--- src/rtl/ultrasonic_ranger.sv ---
// Ultrasonic range finder front-end.
// Fires a periodic trigger pulse, times the synchronised echo pulse and
// converts its width to whole centimetres by counting a cycles-per-cm
// prescaler, so no divider is needed. The result is held on `distance`
// and announced with a one-cycle strobe. Missing or over-long echoes
// report the all-ones "no wall" distance together with `timeout`.
module ultrasonic_ranger #(
  parameter int CLK_FREQ_HZ    = 125000000,
  parameter int DIST_WIDTH     = 9,
  parameter int TRIG_CYCLES    = 1250,
  parameter int CYCLES_PER_CM  = 7250,
  parameter int TIMEOUT_CYCLES = 3750000,
  parameter int PERIOD_CYCLES  = 7500000
) (
  input  logic                  clk,
  input  logic                  reset,
  input  logic                  enable,
  input  logic                  echo_in,
  output logic                  trig_out,
  output logic [DIST_WIDTH-1:0] distance,
  output logic                  distance_valid,
  output logic                  timeout,
  output logic                  busy
);

  localparam int TRIG_W   = (TRIG_CYCLES    > 1) ? $clog2(TRIG_CYCLES)    : 1;
  localparam int PRE_W    = (CYCLES_PER_CM  > 1) ? $clog2(CYCLES_PER_CM)  : 1;
  localparam int TO_W     = (TIMEOUT_CYCLES > 1) ? $clog2(TIMEOUT_CYCLES) : 1;
  localparam int PERIOD_W = (PERIOD_CYCLES  > 1) ? $clog2(PERIOD_CYCLES)  : 1;

  localparam logic [TRIG_W-1:0]   TRIG_LAST   = TRIG_W'(TRIG_CYCLES - 1);
  localparam logic [PRE_W-1:0]    PRE_LAST    = PRE_W'(CYCLES_PER_CM - 1);
  localparam logic [TO_W-1:0]     TO_LAST     = TO_W'(TIMEOUT_CYCLES - 1);
  localparam logic [PERIOD_W-1:0] PERIOD_LAST = PERIOD_W'(PERIOD_CYCLES - 1);
  localparam logic [DIST_WIDTH-1:0] DIST_MAX  = '1;

  typedef enum logic [2:0] {
    IDLE,
    TRIG,
    WAIT_RISE,
    MEASURE,
    HOLDOFF
  } state_t;

  state_t                state;
  logic                  echo_m;
  logic                  echo_s;
  logic                  echo_d;
  logic                  echo_rise;
  logic                  echo_fall;
  logic [TRIG_W-1:0]     trig_cnt;
  logic [PRE_W-1:0]      pre_cnt;
  logic [DIST_WIDTH-1:0] cm_cnt;
  logic [TO_W-1:0]       to_cnt;
  logic [PERIOD_W-1:0]   period_cnt;

  // Two-flop synchroniser for the raw echo, plus a delayed copy for edges.
  always_ff @(posedge clk or posedge reset) begin
    if (reset) begin
      echo_m <= 1'b0;
      echo_s <= 1'b0;
      echo_d <= 1'b0;
    end else begin
      echo_m <= echo_in;
      echo_s <= echo_m;
      echo_d <= echo_s;
    end
  end

  assign echo_rise = echo_s & ~echo_d;
  assign echo_fall = ~echo_s & echo_d;

  // Measurement sequencer: trigger, wait for echo, time it, hold off.
  always_ff @(posedge clk or posedge reset) begin
    if (reset) begin
      state          <= IDLE;
      trig_out       <= 1'b0;
      distance       <= '0;
      distance_valid <= 1'b0;
      timeout        <= 1'b0;
      busy           <= 1'b0;
      trig_cnt       <= '0;
      pre_cnt        <= '0;
      cm_cnt         <= '0;
      to_cnt         <= '0;
      period_cnt     <= '0;
    end else begin
      distance_valid <= 1'b0;
      timeout        <= 1'b0;

      // The launch cycle in IDLE is cycle 0 of the period, so the next
      // trigger rises exactly PERIOD_CYCLES after this one.
      if (state != IDLE && period_cnt != PERIOD_LAST) begin
        period_cnt <= period_cnt + 1'b1;
      end

      case (state)
        IDLE: begin
          if (enable) begin
            state      <= TRIG;
            trig_out   <= 1'b1;
            busy       <= 1'b1;
            trig_cnt   <= '0;
            period_cnt <= PERIOD_W'(1);
          end
        end

        TRIG: begin
          if (trig_cnt == TRIG_LAST) begin
            state    <= WAIT_RISE;
            trig_out <= 1'b0;
            to_cnt   <= '0;
          end else begin
            trig_cnt <= trig_cnt + 1'b1;
          end
        end

        WAIT_RISE: begin
          to_cnt <= to_cnt + 1'b1;
          if (to_cnt == TO_LAST) begin
            state          <= HOLDOFF;
            distance       <= DIST_MAX;
            distance_valid <= 1'b1;
            timeout        <= 1'b1;
          end else if (echo_rise) begin
            // The rising-edge cycle is itself the first high cycle.
            state <= MEASURE;
            if (CYCLES_PER_CM == 1) begin
              pre_cnt <= '0;
              cm_cnt  <= DIST_WIDTH'(1);
            end else begin
              pre_cnt <= PRE_W'(1);
              cm_cnt  <= '0;
            end
          end
        end

        MEASURE: begin
          to_cnt <= to_cnt + 1'b1;
          if (echo_fall) begin
            state          <= HOLDOFF;
            distance       <= cm_cnt;
            distance_valid <= 1'b1;
          end else if (to_cnt == TO_LAST) begin
            state          <= HOLDOFF;
            distance       <= DIST_MAX;
            distance_valid <= 1'b1;
            timeout        <= 1'b1;
          end else if (echo_s) begin
            if (pre_cnt == PRE_LAST) begin
              pre_cnt <= '0;
              if (cm_cnt != DIST_MAX) begin
                cm_cnt <= cm_cnt + 1'b1;
              end
            end else begin
              pre_cnt <= pre_cnt + 1'b1;
            end
          end
        end

        HOLDOFF: begin
          // A stuck-high echo keeps us here until it finally drops.
          if (period_cnt == PERIOD_LAST && !echo_s) begin
            state <= IDLE;
            busy  <= 1'b0;
          end
        end

        default: begin
          state    <= IDLE;
          trig_out <= 1'b0;
          busy     <= 1'b0;
        end
      endcase
    end
  end

endmodule
--- config.mk ---
export PLATFORM = ihp-sg13g2
export DESIGN_NAME = ultrasonic_ranger
export DESIGN_NICKNAME = d
export VERILOG_FILES = /design/src/rtl/ultrasonic_ranger.sv
export SDC_FILE = /design/constraint.sdc
export NUM_CORES = 1
export LEC_CHECK = 0
export BUFFER_PORTS_ARGS = -buffer_cell sg13g2_buf_2
export CAP_MARGIN = 20
export CORE_MARGIN = 18
export CORE_UTILIZATION = 39
export CTS_BUF_LIST = sg13g2_buf_16
export DETAILED_ROUTE_END_ITERATION = 6
export MAX_ROUTING_LAYER = Metal4
export SLEW_MARGIN = 5
export SYNTH_ARGS = -nofsm -noshare
export SYNTH_HDL_FRONTEND = slang
export SYNTH_SLANG_ARGS = --single-unit
--- constraint.sdc ---
create_clock -name clk -period 2.27 [get_ports clk]
set_input_delay 0.3405 -clock clk [delete_from_list [all_inputs] [get_ports clk]]
set_output_delay 0.3405 -clock clk [all_outputs]
set_load 0.005 [all_outputs]
--- ihp-sg13g2_excerpts/config.mk ---
# Some lines of ihp-sg13g2/config.mk
# A value set with ?= is a default, which the design's own settings replace.
export DONT_USE_CELLS += \
sg13g2_lgcp_1 \
sg13g2_sighold \
sg13g2_slgcp_1 \
sg13g2_dfrbp_2
export MIN_ROUTING_LAYER    ?= Metal2
export MAX_ROUTING_LAYER    ?= Metal5
--- ihp-sg13g2_excerpts/tech.lef ---
# Some lines of ihp-sg13g2/lef/sg13g2_tech.lef
LAYER Metal1
  TYPE ROUTING ;
  DIRECTION HORIZONTAL ;
  PITCH 0.42 ;
  WIDTH 0.16 ;
END Metal1
LAYER Metal2
  TYPE ROUTING ;
  DIRECTION VERTICAL ;
  PITCH 0.48 ;
  WIDTH 0.20 ;
END Metal2
LAYER Metal3
  TYPE ROUTING ;
  DIRECTION HORIZONTAL ;
  PITCH 0.42 ;
  WIDTH 0.20 ;
END Metal3
LAYER Metal4
  TYPE ROUTING ;
  DIRECTION VERTICAL ;
  PITCH 0.48 ;
  WIDTH 0.20 ;
END Metal4
LAYER Metal5
  TYPE ROUTING ;
  DIRECTION HORIZONTAL ;
  PITCH 0.42 ;
  WIDTH 0.20 ;
END Metal5
# Some lines of ihp-sg13g2/lef/sg13g2_stdcell.lef
SITE CoreSite
  CLASS CORE ;
  SIZE 0.48 BY 3.78 ;
END CoreSite
--- ihp-sg13g2_excerpts/setRC.tcl ---
# Some lines of ihp-sg13g2/setRC.tcl
# Resistance in kohm and capacitance in pF, per um of wire. Final timing uses extracted values instead.
set_layer_rc -layer Metal2 -resistance 2.53519E-03 -capacitance 1.69121E-04
set_layer_rc -layer Metal3 -resistance 1.54329E-03 -capacitance 1.82832E-04
set_layer_rc -layer Metal4 -resistance 6.31424E-04 -capacitance 1.66454E-04
set_layer_rc -layer Metal5 -resistance 6.84051E-04 -capacitance 8.57431E-05
set_wire_rc -signal -resistance 2.07259E-03 -capacitance 1.73072E-04
set_wire_rc -clock -resistance 2.48603E-03 -capacitance 1.44812E-04
--- ihp-sg13g2_excerpts/cells.lib ---
/* Excerpt of the cell library that the flow read, with its values unchanged. Cells: for some kinds
   of gate, the type with the most instances after synthesis (run 1). Some cells of the worst setup
   path after layout (run 1) are included. Some of that path's arcs have their delay table, in full.
   Further tables are examples, with their first few index points only. Everything else is left out.
   */
/* ihp-sg13g2/lib/sg13g2_stdcell_typ_1p20V_25C.lib */
library (sg13g2_stdcell_typ_1p20V_25C) {
  delay_model : table_lookup;
  capacitive_load_unit (1,pf);
  leakage_power_unit : "1pW";
  time_unit : "1ns";
  voltage_unit : "1V";
  nom_temperature : 25;
  nom_voltage : 1.2;
  operating_conditions (sg13g2_stdcell_typ_1p20V_25C) {
    process : 1;
    temperature : 25;
    voltage : 1.2;
  }
  power_lut_template (POWER_7x7ds1) {
    variable_1 : input_transition_time;
    variable_2 : total_output_net_capacitance;
  }
  lu_table_template (TIMING_DELAY_7x7ds1) {
    variable_1 : input_net_transition;
    variable_2 : total_output_net_capacitance;
  }
  power_lut_template (passive_POWER_7x1ds1) {
    variable_1 : input_transition_time;
  }
  cell (sg13g2_buf_1) {
    area : 7.2576;
    pin (X) {
      direction : "output";
      function : "A";
      timing () {
        related_pin : "A";
        timing_sense : positive_unate;
        timing_type : combinational;
        cell_rise (TIMING_DELAY_7x7ds1) {
          index_1 ("0.0186, 0.0966, 0.174, 0.3294, 0.6408, 1.263, 2.5074");
          index_2 ("0.001, 0.0234, 0.039, 0.0648, 0.108, 0.18, 0.3");
          values ( \
            "0.0497009, 0.115315, 0.158891, 0.230819, 0.350969, 0.551218, 0.884669", \
            "0.0829743, 0.149228, 0.192875, 0.26469, 0.385024, 0.585176, 0.91895", \
            "0.103788, 0.170779, 0.214343, 0.286279, 0.406452, 0.606907, 0.940268", \
            "0.132908, 0.202704, 0.246186, 0.317797, 0.437829, 0.63809, 0.971759", \
            "0.172056, 0.249008, 0.292117, 0.363637, 0.483223, 0.683356, 1.01661", \
            "0.224761, 0.315172, 0.358203, 0.429152, 0.5489, 0.747993, 1.08054", \
            "0.295565, 0.406667, 0.45348, 0.525325, 0.64542, 0.845755, 1.1786" \
          );
        }
      }
    }
    pin (A) {
      direction : "input";
      capacitance : 0.00226339;
      rise_capacitance : 0.00229273;
      fall_capacitance : 0.00223405;
    }
  }
  cell (sg13g2_dfrbpq_1) {
    area : 48.9888;
    cell_leakage_power : 510.516;
    pin (Q) {
      direction : "output";
      function : "IQ";
    }
    pin (CLK) {
      direction : "input";
      capacitance : 0.00276968;
      rise_capacitance : 0.00296935;
      fall_capacitance : 0.00253673;
      internal_power () {
        rise_power (passive_POWER_7x1ds1) {
          index_1 ("0.0186, 0.0966, 0.174");
          values ( \
            "0.0110468, 0.0106605, 0.0106869" \
          );
        }
      }
    }
    pin (D) {
      direction : "input";
      capacitance : 0.00141962;
      rise_capacitance : 0.00140953;
      fall_capacitance : 0.00142972;
    }
    pin (RESET_B) {
      direction : "input";
      capacitance : 0.00508666;
      rise_capacitance : 0.00509659;
      fall_capacitance : 0.00507838;
    }
    ff (IQ,IQN) {
      clear : "RESET_B'";
      clocked_on : "CLK";
      next_state : "D";
    }
  }
  cell (sg13g2_nand2_1) {
    area : 7.2576;
    cell_leakage_power : 81.2456;
    pin (Y) {
      direction : "output";
      function : "!(A*B)";
    }
    pin (A) {
      direction : "input";
      capacitance : 0.00288593;
      rise_capacitance : 0.00292764;
      fall_capacitance : 0.00284422;
    }
    pin (B) {
      direction : "input";
      capacitance : 0.00297812;
      rise_capacitance : 0.00309603;
      fall_capacitance : 0.0028602;
    }
  }
  cell (sg13g2_nand2b_1) {
    area : 9.072;
    pin (Y) {
      direction : "output";
      function : "!(!A_N*B)";
      timing () {
        related_pin : "A_N";
        timing_sense : positive_unate;
        timing_type : combinational;
        cell_rise (TIMING_DELAY_7x7ds1) {
          index_1 ("0.0186, 0.0966, 0.174, 0.3294, 0.6408, 1.263, 2.5074");
          index_2 ("0.001, 0.0234, 0.039, 0.0648, 0.108, 0.18, 0.3");
          values ( \
            "0.0520899, 0.117563, 0.161084, 0.23316, 0.35317, 0.5536, 0.887144", \
            "0.0854411, 0.151485, 0.195193, 0.267197, 0.387421, 0.587662, 0.921631", \
            "0.106475, 0.173123, 0.216762, 0.288729, 0.409, 0.609352, 0.943071", \
            "0.136113, 0.205001, 0.248552, 0.320037, 0.440378, 0.640785, 0.97438", \
            "0.176159, 0.251246, 0.294552, 0.365985, 0.48575, 0.68581, 1.01954", \
            "0.230913, 0.318409, 0.361631, 0.432675, 0.552261, 0.75204, 1.08467", \
            "0.301708, 0.409804, 0.456663, 0.529058, 0.649462, 0.848381, 1.18183" \
          );
        }
      }
    }
    pin (A_N) {
      direction : "input";
      capacitance : 0.00224218;
      rise_capacitance : 0.0022721;
      fall_capacitance : 0.00221226;
    }
    pin (B) {
      direction : "input";
      capacitance : 0.00302537;
      rise_capacitance : 0.00314371;
      fall_capacitance : 0.00290704;
    }
  }
  cell (sg13g2_nor2_1) {
    area : 7.2576;
    cell_leakage_power : 82.9235;
    pin (Y) {
      direction : "output";
      function : "!(A+B)";
      internal_power () {
        related_pin : "B";
        rise_power (POWER_7x7ds1) {
          index_1 ("0.0186, 0.0966");
          index_2 ("0.001, 0.0234, 0.039");
          values ( \
            "0.00214703, 0.00254861, 0.00255102", \
            "0.00206685, 0.00230515, 0.00233929" \
          );
        }
      }
    }
    pin (A) {
      direction : "input";
      capacitance : 0.00304068;
      rise_capacitance : 0.00301218;
      fall_capacitance : 0.00306918;
    }
    pin (B) {
      direction : "input";
      capacitance : 0.00291906;
      rise_capacitance : 0.00299277;
      fall_capacitance : 0.00284534;
    }
  }
  cell (sg13g2_o21ai_1) {
    area : 9.072;
    cell_leakage_power : 126.64;
    pin (Y) {
      direction : "output";
      function : "!((A1+A2)*B1)";
      timing () {
        related_pin : "A2";
        timing_sense : negative_unate;
        timing_type : combinational;
        cell_rise (TIMING_DELAY_7x7ds1) {
          index_1 ("0.0186, 0.0966, 0.174, 0.3294, 0.6408, 1.263, 2.5074");
          index_2 ("0.001, 0.0234, 0.039, 0.0648, 0.108, 0.18, 0.3");
          values ( \
            "0.0584838, 0.216364, 0.323736, 0.501108, 0.797254, 1.29094, 2.11355", \
            "0.0878974, 0.251992, 0.359716, 0.537206, 0.834034, 1.32767, 2.1505", \
            "0.108542, 0.286795, 0.394957, 0.572486, 0.869307, 1.3633, 2.186", \
            "0.138326, 0.351492, 0.466028, 0.646014, 0.942668, 1.43697, 2.25916", \
            "0.182284, 0.454787, 0.590403, 0.787454, 1.09313, 1.58775, 2.4096", \
            "0.246029, 0.602823, 0.773941, 1.01491, 1.36082, 1.8818, 2.7062", \
            "0.341258, 0.812032, 1.03885, 1.34698, 1.78162, 2.39048, 3.28783" \
          );
        }
      }
    }
    pin (A1) {
      direction : "input";
      capacitance : 0.00337155;
      rise_capacitance : 0.00346418;
      fall_capacitance : 0.00327892;
    }
    pin (A2) {
      direction : "input";
      capacitance : 0.0033406;
      rise_capacitance : 0.00352754;
      fall_capacitance : 0.00315366;
    }
    pin (B1) {
      direction : "input";
      capacitance : 0.00320963;
      rise_capacitance : 0.00329962;
      fall_capacitance : 0.00311964;
    }
  }
}
# The excerpt's cells in the synthesized netlist (run 1)
[synth_cell_usage]
columns = ["cell", "count", "total_area_um2"]
rows = [
  ["dfrbpq_1", 97, 4751.9],
  ["nor2_1", 78, 566.1],
  ["o21ai_1", 42, 381.0],
  ["nand2_1", 39, 283.0],
  ["nand2b_1", 13, 117.9],
  ["buf_1", 13, 94.3],
  ["other types (29)", 294, 3098.5],
  ["total", 576, 9292.9],
]

# Slew, load and delay along the final worst setup path (run 1)
# With extracted wires. A load is pins plus wire; the timer also models wire resistance, so a delay can differ from the table's value at that load.
[layout_launch]
path_kind = "reg2reg"
launch_clock_arrival_ns = 0.2173
[layout_arcs]
columns = ["cell", "pins", "edge_in_out", "input_wire_delay_ns", "in_slew_ns", "fanout", "load_pF", "cell_delay_ns", "t_out_ns"]
rows = [
  ["dfrbpq_1", "CLK->Q", "rise->rise", 0.0000, 0.0253, 4, 0.0157, 0.2022, 0.4195],
  ["buf_1", "A->X", "rise->rise", 0.0001, 0.0718, 7, 0.0246, 0.1415, 0.5611],
  ["nand2b_1", "A_N->Y", "rise->rise", 0.0001, 0.1064, 2, 0.0106, 0.1164, 0.6776],
  ["nand3_1", "C->Y", "rise->fall", 0.0000, 0.0601, 8, 0.0498, 0.3660, 1.0436],
  ["nor2_1", "B->Y", "fall->rise", 0.0011, 0.4224, 4, 0.0236, 0.3224, 1.3672],
  ["nand4_1", "B->Y", "rise->fall", 0.0003, 0.2696, 1, 0.0057, 0.1768, 1.5442],
  ["o21ai_1", "A2->Y", "fall->rise", 0.0001, 0.1258, 1, 0.0037, 0.1159, 1.6602],
]
[layout_capture]
t_arrival_ns = 1.6603
t_required_ns = 2.3532
path_slack_ns = 0.6929

==> impl_results.md, run 1 <==
* CP peak stage delay at roughly 0.37 ns
* Initial antenna violation count at 0
* Final Critical Period at ~1.6 ns
* Largest net degree at the start of global routing at 17
* Reg2Reg Depth at 6
* Postcts setup bufs at 0
* Die width at 190 um
* Dominant cell type by area after synthesis: dfrbpq_1
* Longest Clk Path Bufs at 2
* Arr. time, crit path at roughly 1.7 ns
* Area share of the largest cell type after synthesis at 51.1%
* Root buffer cell: buf_16
* Max-fanout violation count at 1
* Failing checks: max-fanout violations
* Placed instance count at between 500 and 600
* CP required at 2.35 ns
* RSZ-0062 raised after global routing: no
* Crit-path cells: buf_1, nand2b_1, nand3_1, nor2_1, nand4_1, o21ai_1
* Final Instance Count excl. Fillers at roughly 630
* Hold Path Sink: echo_s$_DFF_PP0_
* Global-route wire length before repair at 25,300 um
* Drt total wl at between 15,000 and 20,000 um
* Top post-synthesis cells by count: dfrbpq_1, nor2_1, o21ai_1
* Tapcell Cnt at 0
* Worst Hold Depth at 0
* # rows at 40
* R2R Setup Slk at 0.69 ns
* Clock Latency Late Sink at about 0.22 ns
* Worst r2r src: state[0]$_DFFE_PP0P_
* CTS Buf Count at 17
* Nets at 622
* Hold Startpoint: echo_m$_DFF_PP0_
* Most used DFF post-synth: dfrbpq_1
* Vias/cell at 6.45
* Post-Syn Area at 9290 sq um
* Worst-path fanout max at 8
* Placer congestion estimate at 0.562
* Final setup viols at 0
* 1st-pass router iterations at 4
* Vias in the first global route at around 4,200
* Critical Path End Type: flip-flop
* Final period util at about 69%
* Top-count cell post-synth: dfrbpq_1
* Post-CTS Resized at 0
* Fill cells at 1,384
* Final core utilization at 44.2%
* Die ar. at 36,200 sq um
* Final Power at 3.95 mW
* Synthesis-to-layout area growth at 10.7%
* Min-delay worst type: reg2reg
* Final Hold Fails at 0
* Dominant cells by area after synthesis: dfrbpq_1, nor2_1, xnor2_1
* Outcome: finished with violations
* First DRT Iteration DRCs at 234
* Max-cap viol count at 0
* WL per Instance at between 20 and 25 um
* CTS tree: done
* Syn avg cell area at 16.1 sq um
* Maximum vdd ir drop at 8.96 mV
* Clock Skew at between 0.006 and 0.007 ns
* Tot GR Track Use at 8.12%
* Chip Height at 190 um
* Initial core utilization at 39.9%
* Total grt overflow at 0
* Max Freq at 634 MHz
* Ys Warns at 1
* Ports at 17
* Slew margin rel. at 83.2%
* Remaining DRCs at 0
* Core area at roughly 23,000 sq um
* Antenna-violating nets left at 0
* Transition time of the tightest slew-check pin at 0.422 ns
* Leak pwr at 865 nW
* FF-to-FF End: pre_cnt[5]$_DFFE_PP0P_
* Syn Inst Count at 576
* Slowest CP cell: nand3_1
* Sinks on Clock Net at 97
* Slew Limit Fails at 0
* Kind of start point of the critical path: flip-flop
* Vias at 4,067
* Inserted Diodes at 0
* Cts hold-fix bufs at 0
* P per Cell Area at 383 nW/um^2
* Share of layout cells above drive strength 1 at roughly 7.3%
* Yosys reg bits at 97
* H-Tree Depth at 4
* IO buf count at 16
* Syn_nets at 580
* Synth cell types at 35
* Worst-path clk slew at about 0.030 ns
* Sequential area share after synthesis at roughly 51%
* Setup TNS at 0 ns
* Crit Path Class: reg2reg
* Final HPWL DP at 11,100 um
cell usage in the layout (no fill, tap or decap), drive strengths merged, types with 6 or more instances in the layout:
master	count
buf	72
nand2b	14
or2	6
a21o	8
inv	53
nand2	40
a22oi	13
a21oi	20
nand4	21
nor2b	11
xor2	10
nor3	28
nand3	30
xnor2	31
and2	7
nor4	21
nand3b	6
dfrbpq	97
o21ai	42
nor2	81
sequential cells by signal, summed over array words and instances, names as in the netlist, 3 cells and up:
register / flops
period_cnt: 23
distance: 9
pre_cnt: 13
cm_cnt: 9
state: 3
trig_cnt: 11
to_cnt: 22
worst max-delay path, delay by kind of cell, from the launching register on:
kind	cells	cell delay, ns
simple gates	4	0.99
flops	1	0.20
buf+inv	1	0.14
compound gates	1	0.12
stage by stage:
step	hold slack (ns)	worst slack (ns)	instance area, sq um
floorplan	0.184	0.0500	9290
global route	0.188	0.497	10300
finish	0.197	0.693	10300
global placement	0.187	0.736	9440
detailed placement	0.193	0.690	9440
CTS	0.199	0.701	10300
cells by family (layout without fill, tap and decap cells):
group,count (synthesis),count (layout),synth area share (%)
DFF,97,97,51.1
xor gates and xnor gates,41,41,6.40
muxes,4,4,0.781
AOI/OAI and AO/OA,84,84,8.88
and+or+nand+nor,280,280,27.5
buffers and inverters,70,125,5.31
area by class of cell:
type	instances	area, sq um	area share [%]
Timing Repair Buffer	55	432	4.20
Clock buffer	17	771	7.49
Inverter	38	207	2.01
Clock inverter	15	81.6	0.793
Sequential cell	97	4750	46.2
Multi-Input combinational cell	409	4050	39.3
worst max-delay path by stage:
stage	startpoint	to	slack [ns]	depth (start not counted)
floorplan	reset	busy$_DFFE_PP0P_	0.05	1
global route	trig_cnt[1]$_DFFE_PP0P_	to_cnt[13]$_DFFE_PP0P_	0.50	7
global placement	to_cnt[0]$_DFFE_PP0P_	pre_cnt[12]$_DFFE_PP0P_	0.74	7
finish	state[0]$_DFFE_PP0P_	pre_cnt[5]$_DFFE_PP0P_	0.69	6
detailed placement	to_cnt[0]$_DFFE_PP0P_	distance[0]$_DFFE_PP0P_	0.69	6
CTS	to_cnt[0]$_DFFE_PP0P_	distance[0]$_DFFE_PP0P_	0.70	6
metal layers:
layer	GRT usage [%]	wire length (um)	vias to the layer above
Metal1	-	-	2144
Metal2	14.6	8030	1852
Metal5	-	0	-
Metal3	9.32	6710	71
Metal4	0.0370	262	0
where the power goes:
group / switching [mW] / internal [mW] / total, mW
clock: 0.527 / 1.10 / 1.63
sequential: 0.00168 / 2.28 / 2.28
combinational: 0.0260 / 0.00763 / 0.0337
Note: power is estimated with default switching activity, not from simulation.
==> run 2: changes to the inputs <==
- clock period: 2.27 -> 1.6 ns (I/O delays scaled with it)
==> impl_results.md, run 2 (synthesis gave the netlist of run 1 again) <==
* Outcome: finished with violations
* Failing checks: max-fanout violations
* Die width at 190 um (unchanged)
* Most common cell after layout, fill and taps aside: dfrbpq_1
* Vias at 4,125 (+1.4%)
* Pint at 4.81 mW (+42%)
* Final period util at 92.5% (+23 points)
* Tot GR Track Use at 8.27% (+0.15 points)
* Die ar. at 36,200 sq um (unchanged)
* CTS Buf Count at 17 (unchanged)
* Global-route wire length before repair at 25,600 um (+1.4%)
* Vias/cell at 6.39 (-0.93%)
* Dpl cell area at 9550 sq um (+1.2%)
* Sinks on Clock Net at 97 (unchanged)
* Slowest CP cell: dfrbpq_1
* Reg with most FFs: period_cnt
* Worst Setup SP: trig_cnt[5]$_DFFE_PP0P_
* Critical Path Most Common Cell: buf_1
* 1st-pass router iterations at 4 (unchanged)
* Ports at 17 (unchanged)
* P per Cell Area at 538 nW/um^2 (+40%)
* Longest Clk Path Bufs at 2 (unchanged)
* Slew Limit Fails at 0 (unchanged)
* Setup TNS at 0 ns (unchanged)
* Largest register FFs at 23 (unchanged)
* Initial core utilization at 39.9% (unchanged)
* IO buf count at 16 (unchanged)
* # rows at 40 (unchanged)
* Reg power frac at 57.9% (about the same)
* Antenna-violating nets left at 0 (unchanged)
* Remaining DRCs at 0 (unchanged)
* Transition time of the tightest slew-check pin at 0.375 ns (-0.0472 ns)
* Max-cap viol count at 0 (unchanged)
* Chip Height at 190 um (unchanged)
* Max Freq at 676 MHz (+6.6%)
* Slew margin rel. at 85.0% (+1.9 points)
* Largest regs: period_cnt: 23 flops, to_cnt: 22 flops, pre_cnt: 13 flops
* RSZ-0062 raised after global routing: no
* Worst-path clk slew at 0.03 ns (about the same)
* Tapcell Cnt at 0 (unchanged)
* Leak pwr at 854 nW (-1.3%)
* Sw power at 0.786 mW (+42%)
* Arr. time, crit path at 1.56 ns (-0.10 ns)
* Clock Power Share at 41.2% (about the same)
* Root buffer cell: buf_16
* Maximum vdd ir drop at 13.3 mV (+48%)
* Final Hold Fails at 0 (unchanged)
* CP bufs+invs at 2 (+1)
* Kind of start point of the critical path: flip-flop
* Crit-path cells: nand2b_1, nor4_2, a21oi_1, buf_1, buf_1, nor3_1, xnor2_1, nor2_1
* FF-to-FF End: to_cnt[12]$_DFFE_PP0P_
* Placer congestion estimate at 0.563 (+0.12%)
* CP peak stage delay at 0.23 ns (-0.14 ns)
* Share of layout cells above drive strength 1 at 7.74% (+0.45 points)
* Most frequent cells in the layout: dfrbpq_1, nor2_1, inv_1
* Worst-path fanout max at 8 (unchanged)
* Total grt overflow at 0 (unchanged)
* Min-delay worst type: in2reg
* Largest net degree at the start of global routing at 17 (unchanged)
* Inserted Diodes at 0 (unchanged)
* First DRT Iteration DRCs at 291 (+24%)
* Post-CTS Resized at 0 (unchanged)
* Worst r2r src: trig_cnt[5]$_DFFE_PP0P_
* Final Critical Period at 1.48 ns (-0.0978 ns)
* CP Depth at 8 (+2)
* Vias in the first global route at 4,240 (+1.5%)
* Switching fraction of total power at 14.0% (-0.020 points)
* Crit Path Class: reg2reg
* Drt total wl at 15,400 um (+2.9%)
* Crit path capture: to_cnt[12]$_DFFE_PP0P_
* Core area at 23,300 sq um (unchanged)
* Final setup viols at 0 (unchanged)
* CP required at 1.68 ns (-0.67 ns)
* Top delay family on crit path: simple AND/OR/NAND/NOR gates
* Clock Skew at 0.00573 ns (-0.00110 ns)
* Clock Latency Late Sink at 0.22 ns (about the same)
* Initial antenna violation count at 0 (unchanged)
* CTS tree: done
* Design Area, Final at 10,400 sq um (+1.2%)
* Comb pwr share at 0.9% (about the same)
* WL per Instance at 23.9 um (+0.56%)
* Synthesis-to-layout area growth at 12.0%
* Nets at 637 (+2.4%)
* R2R Setup Slk at 0.12 ns (-0.57 ns)
* Reg2Reg Depth at 8 (+2)
* Critical Path End Type: flip-flop
* Max-fanout violation count at 1 (unchanged)
* Final HPWL DP at 11,600 um (+5.0%)
* H-Tree Depth at 4 (unchanged)
[run 2: per-layer routing]
metal,global-route usage [%],part of all wire [%],wire length [um],vias to the layer above
Metal5,-,0,0,-
Metal4,0,1.5,226,0
Metal3,9.29,44,6870,53
Metal2,15.2,54,8340,1900
Metal1,-,-,-,2172
[run 2: area by class of cell]
| class | count | area (sq um) |
|---|---|---|
| fillers | 1402 | 12900 |
| flip-flops and latches | 97 | 4750 |
| multi-input cells | 409 | 4050 |
| clock buffers | 17 | 771 |
| repair buffers | 70 | 552 |
| inverters | 38 | 209 |
| clock inverters | 15 | 81.6 |
[run 2: power groups by stage]
stage               Combinational [mW]  Clock (mW)  Sequential, mW
detailed placement              0.0506           0            3.27
global placement                0.0494           0            3.27
CTS                             0.0510        2.35            3.24
global route                    0.0552        2.44            3.24
finish                          0.0494        2.31            3.24
floorplan                       0.0275           0            3.27
[run 2: worst min-delay path by stage]
stage | endpoint | cells past startpoint | start | slack (ns)
floorplan | echo_s$_DFF_PP0_ | 0 | echo_m$_DFF_PP0_ | 0.18
global placement | echo_s$_DFF_PP0_ | 0 | echo_m$_DFF_PP0_ | 0.20
detailed placement | echo_s$_DFF_PP0_ | 0 | echo_m$_DFF_PP0_ | 0.22
CTS | echo_m$_DFF_PP0_ | 1 | echo_in | 0.1
global route | echo_m$_DFF_PP0_ | 1 | echo_in | 0.1
finish | echo_m$_DFF_PP0_ | 1 | echo_in | 0.12
[run 2: per-stage QoR]
step                power (mW)  std cells  hold slack, ns  utilization, %  setup WS (ns)
floorplan                 3.30        576           0.184               -          0.304
global placement          3.32        613           0.204            41.0          0.206
detailed placement        3.32        613           0.217            41.0          0.136
CTS                       5.64        645          0.0970            44.7         0.0931
global route              5.73        646          0.0972            44.7        0.00447
finish                    5.60        646           0.116            44.7          0.121
[run 2: timing repair]
action	4_1_cts	5_1_grt
setup buffers	0	1
endpoints found under the setup margin	0	3
hold buffers	0	0
==> run 3: changes to the inputs <==
- CELL_PAD_IN_SITES_DETAIL_PLACEMENT: not set -> 0
- CELL_PAD_IN_SITES_GLOBAL_PLACEMENT: not set -> 1
- CORE_ASPECT_RATIO: not set -> 0.9
- PLACE_DENSITY_LB_ADDON: not set -> 0.1
- REMOVE_ABC_BUFFERS: not set -> 1
==> impl_results.md, run 3 (synthesis gave the netlist of run 1 again) <==
* Worst Hold Depth at 1 (unchanged)
* Most frequent cells in the layout: dfrbpq_1, nor2_1, inv_1
* CP peak stage delay at 0.29 ns (+0.06 ns)
* Inserted Diodes at 0 (unchanged)
* Final Critical Period at 1.43 ns (-0.0445 ns)
* Hold Path Sink: echo_m$_DFF_PP0_
* # rows at 38 (-5.0%)
* Fill cells at 1,396 (-0.43%)
* Total grt overflow at 0 (unchanged)
* Chip Height at 182 um (-4.2%)
* Failing checks: max-fanout violations
* Longest Clk Path Bufs at 2 (unchanged)
* Clock Skew at 0.00366 ns (-0.00208 ns)
* Kind of start point of the critical path: flip-flop
* Vias at 4,057 (-1.6%)
* Max-cap viol count at 0 (unchanged)
* Crit-path cells: nand4_1, buf_1, or4_1, buf_1, nor4_1, xnor2_1, nor2_1
* Switching fraction of total power at 14.3% (+0.28 points)
* Hold Startpoint: echo_in
* Top delay family on crit path: simple AND/OR/NAND/NOR gates
* Antenna-violating nets left at 0 (unchanged)
* FF-to-FF End: to_cnt[15]$_DFFE_PP0P_
* DR top layer: Metal4
* Arr. time, crit path at 1.53 ns (-0.03 ns)
* Reg power frac at 57.7% (-0.2 points)
* Maximum vdd ir drop at 10.5 mV (-21%)
* Final HPWL DP at 11,500 um (-0.68%)
* Sinks on Clock Net at 97 (unchanged)
* Sw power at 0.805 mW (+2.3%)
* 1st-pass router iterations at 4 (unchanged)
* Clock Latency Late Sink at 0.22 ns (about the same)
* Reg2Reg Depth at 7 (-1)
* Die width at 199 um (+4.4%)
* Leak pwr at 853 nW (-0.14%)
* Max Freq at 697 MHz (+3.1%)
* Pint at 4.81 mW (about the same)
* CTS Buf Count at 17 (unchanged)
* Initial core utilization at 39.9% (about the same)
* Setup TNS at 0 ns (unchanged)
* Worst-path fanout max at 6 (-2)
* Comb pwr share at 0.9% (about the same)
* CP Depth at 7 (-1)
* Global-route wire length before repair at 26,100 um (+1.7%)
* Wl on Metal2 at 8170 um (-2.1%)
* Vias in the first global route at 4,191 (-1.2%)
* Largest regs: period_cnt: 23 flops, to_cnt: 22 flops, pre_cnt: 13 flops
* Metal4 Wirelength at 146 um (-35%)
* Critical Path Most Common Cell: buf_1
* CP required at 1.70 ns (+0.02 ns)
* Core area at 23,300 sq um (about the same)
* Vias/cell at 6.25 (-2.1%)
* Tot GR Track Use at 8.47% (+0.21 points)
* Critical Path End Type: flip-flop
* Slew margin rel. at 85.5% (+0.44 points)
* Final period util at 89.7% (-2.8 points)
* Root buffer cell: buf_16
* Tapcell Cnt at 0 (unchanged)
* Ports at 17 (unchanged)
* Seq. cell area at 4750 sq um (unchanged)
* First DRT Iteration DRCs at 187 (-36%)
* Largest net degree at the start of global routing at 17 (unchanged)
* Remaining DRCs at 0 (unchanged)
* Slowest CP cell: or4_1
* Outcome: finished with violations
* Share of layout cells above drive strength 1 at 8.78% (+1.0 points)
* Largest register FFs at 23 (unchanged)
* Design Area, Final at 10,500 sq um (+0.52%)
* Crit Path Class: reg2reg
* Initial antenna violation count at 0 (unchanged)
* Drt total wl at 15,700 um (+2.0%)
* Cts hold-fix bufs at 0 (unchanged)
* Placer congestion estimate at 0.540 (-4.2%)
* Most common cell after layout, fill and taps aside: dfrbpq_1
* Synthesis-to-layout area growth at 12.6%
* Multi-input gate area at 4050 sq um (unchanged)
* Die ar. at 36,300 sq um (about the same)
* Dpl cell area at 9610 sq um (+0.57%)
* IO buf count at 16 (unchanged)
* Reg with most FFs: period_cnt
* Final setup viols at 0 (unchanged)
* Nets at 640 (+0.47%)
* Worst r2r src: to_cnt[0]$_DFFE_PP0P_
* Worst-path clk slew at 0.03 ns (about the same)
* Max-fanout violation count at 1 (unchanged)
* Slew Limit Fails at 0 (unchanged)
* R2R Setup Slk at 0.17 ns (+0.04 ns)
* WL per Instance at 24.3 um (+1.5%)
* CP bufs+invs at 2 (unchanged)
* H-Tree Depth at 4 (unchanged)
* Transition time of the tightest slew-check pin at 0.364 ns (-0.0110 ns)
* Final Hold Fails at 0 (unchanged)
* P per Cell Area at 537 nW/um^2 (-0.16%)
* Routed wl Metal3 at 7430 um (+8.1%)
* RSZ-0062 raised after global routing: no
* Clock Power Share at 41.4% (+0.2 points)
* Min-delay worst type: in2reg
* CTS tree: done
-- run 3: cell count changes in the layout (fill, tap and decap cells not counted), sizes merged --
| cell | previous run | this run |
|---|---|---|
| buf | 87 | 90 |
-- run 3: per-stage QoR --
step | cells | utilization [%] | hold WS (ns) | total power [mW] | setup slack (ns)
2_1_floorplan | 544 | - | 0.184 | 3.30 | -0.519
3_3_place_gp | 616 | 41.2 | 0.197 | 3.32 | 0.126
3_5_place_dp | 616 | 41.2 | 0.201 | 3.32 | 0.108
4_1_cts | 648 | 44.9 | 0.0855 | 5.67 | 0.0940
5_1_grt | 649 | 44.9 | 0.0795 | 5.78 | 0.0114
6_report | 649 | 44.9 | 0.109 | 5.62 | 0.165
-- run 3: worst max-delay path by stage --
stage	startpoint	to	slack [ns]
2_1_floorplan	reset	busy$_DFFE_PP0P_	-0.52
3_3_place_gp	pre_cnt[0]$_DFFE_PP0P_	pre_cnt[12]$_DFFE_PP0P_	0.13
3_5_place_dp	pre_cnt[0]$_DFFE_PP0P_	pre_cnt[12]$_DFFE_PP0P_	0.11
4_1_cts	pre_cnt[0]$_DFFE_PP0P_	pre_cnt[12]$_DFFE_PP0P_	0.09
5_1_grt	trig_cnt[5]$_DFFE_PP0P_	to_cnt[13]$_DFFE_PP0P_	0.01
6_report	to_cnt[0]$_DFFE_PP0P_	to_cnt[15]$_DFFE_PP0P_	0.17
-- run 3: power by group through the flow --
stage / sequential (mW) / combinational (mW) / clock (mW)
2_1_floorplan: 3.28 / 0.0262 / 0
3_3_place_gp: 3.27 / 0.0525 / 0
3_5_place_dp: 3.27 / 0.0532 / 0
4_1_cts: 3.24 / 0.0536 / 2.38
5_1_grt: 3.24 / 0.0576 / 2.48
6_report: 3.24 / 0.0514 / 2.33
-- run 3: final cells by class --
cell class	instances	share of cell area, %
repair buffers	73	5.81
multi-input cells	409	38.7
flip-flops and latches	97	45.4
inverters	38	1.98
clock inverters	15	0.780
clock buffers	17	7.37
-- run 3: timing repair --
action,CTS,global route
setup buffers,0,1
resized for setup,0,0
endpoints found under the setup margin,0,3
-- run 3: per-layer routing --
metal,GRT usage [%],vias up
Metal5,-,-
Metal4,0,0
Metal3,10.5,32
Metal2,14.3,1846
Metal1,-,2179
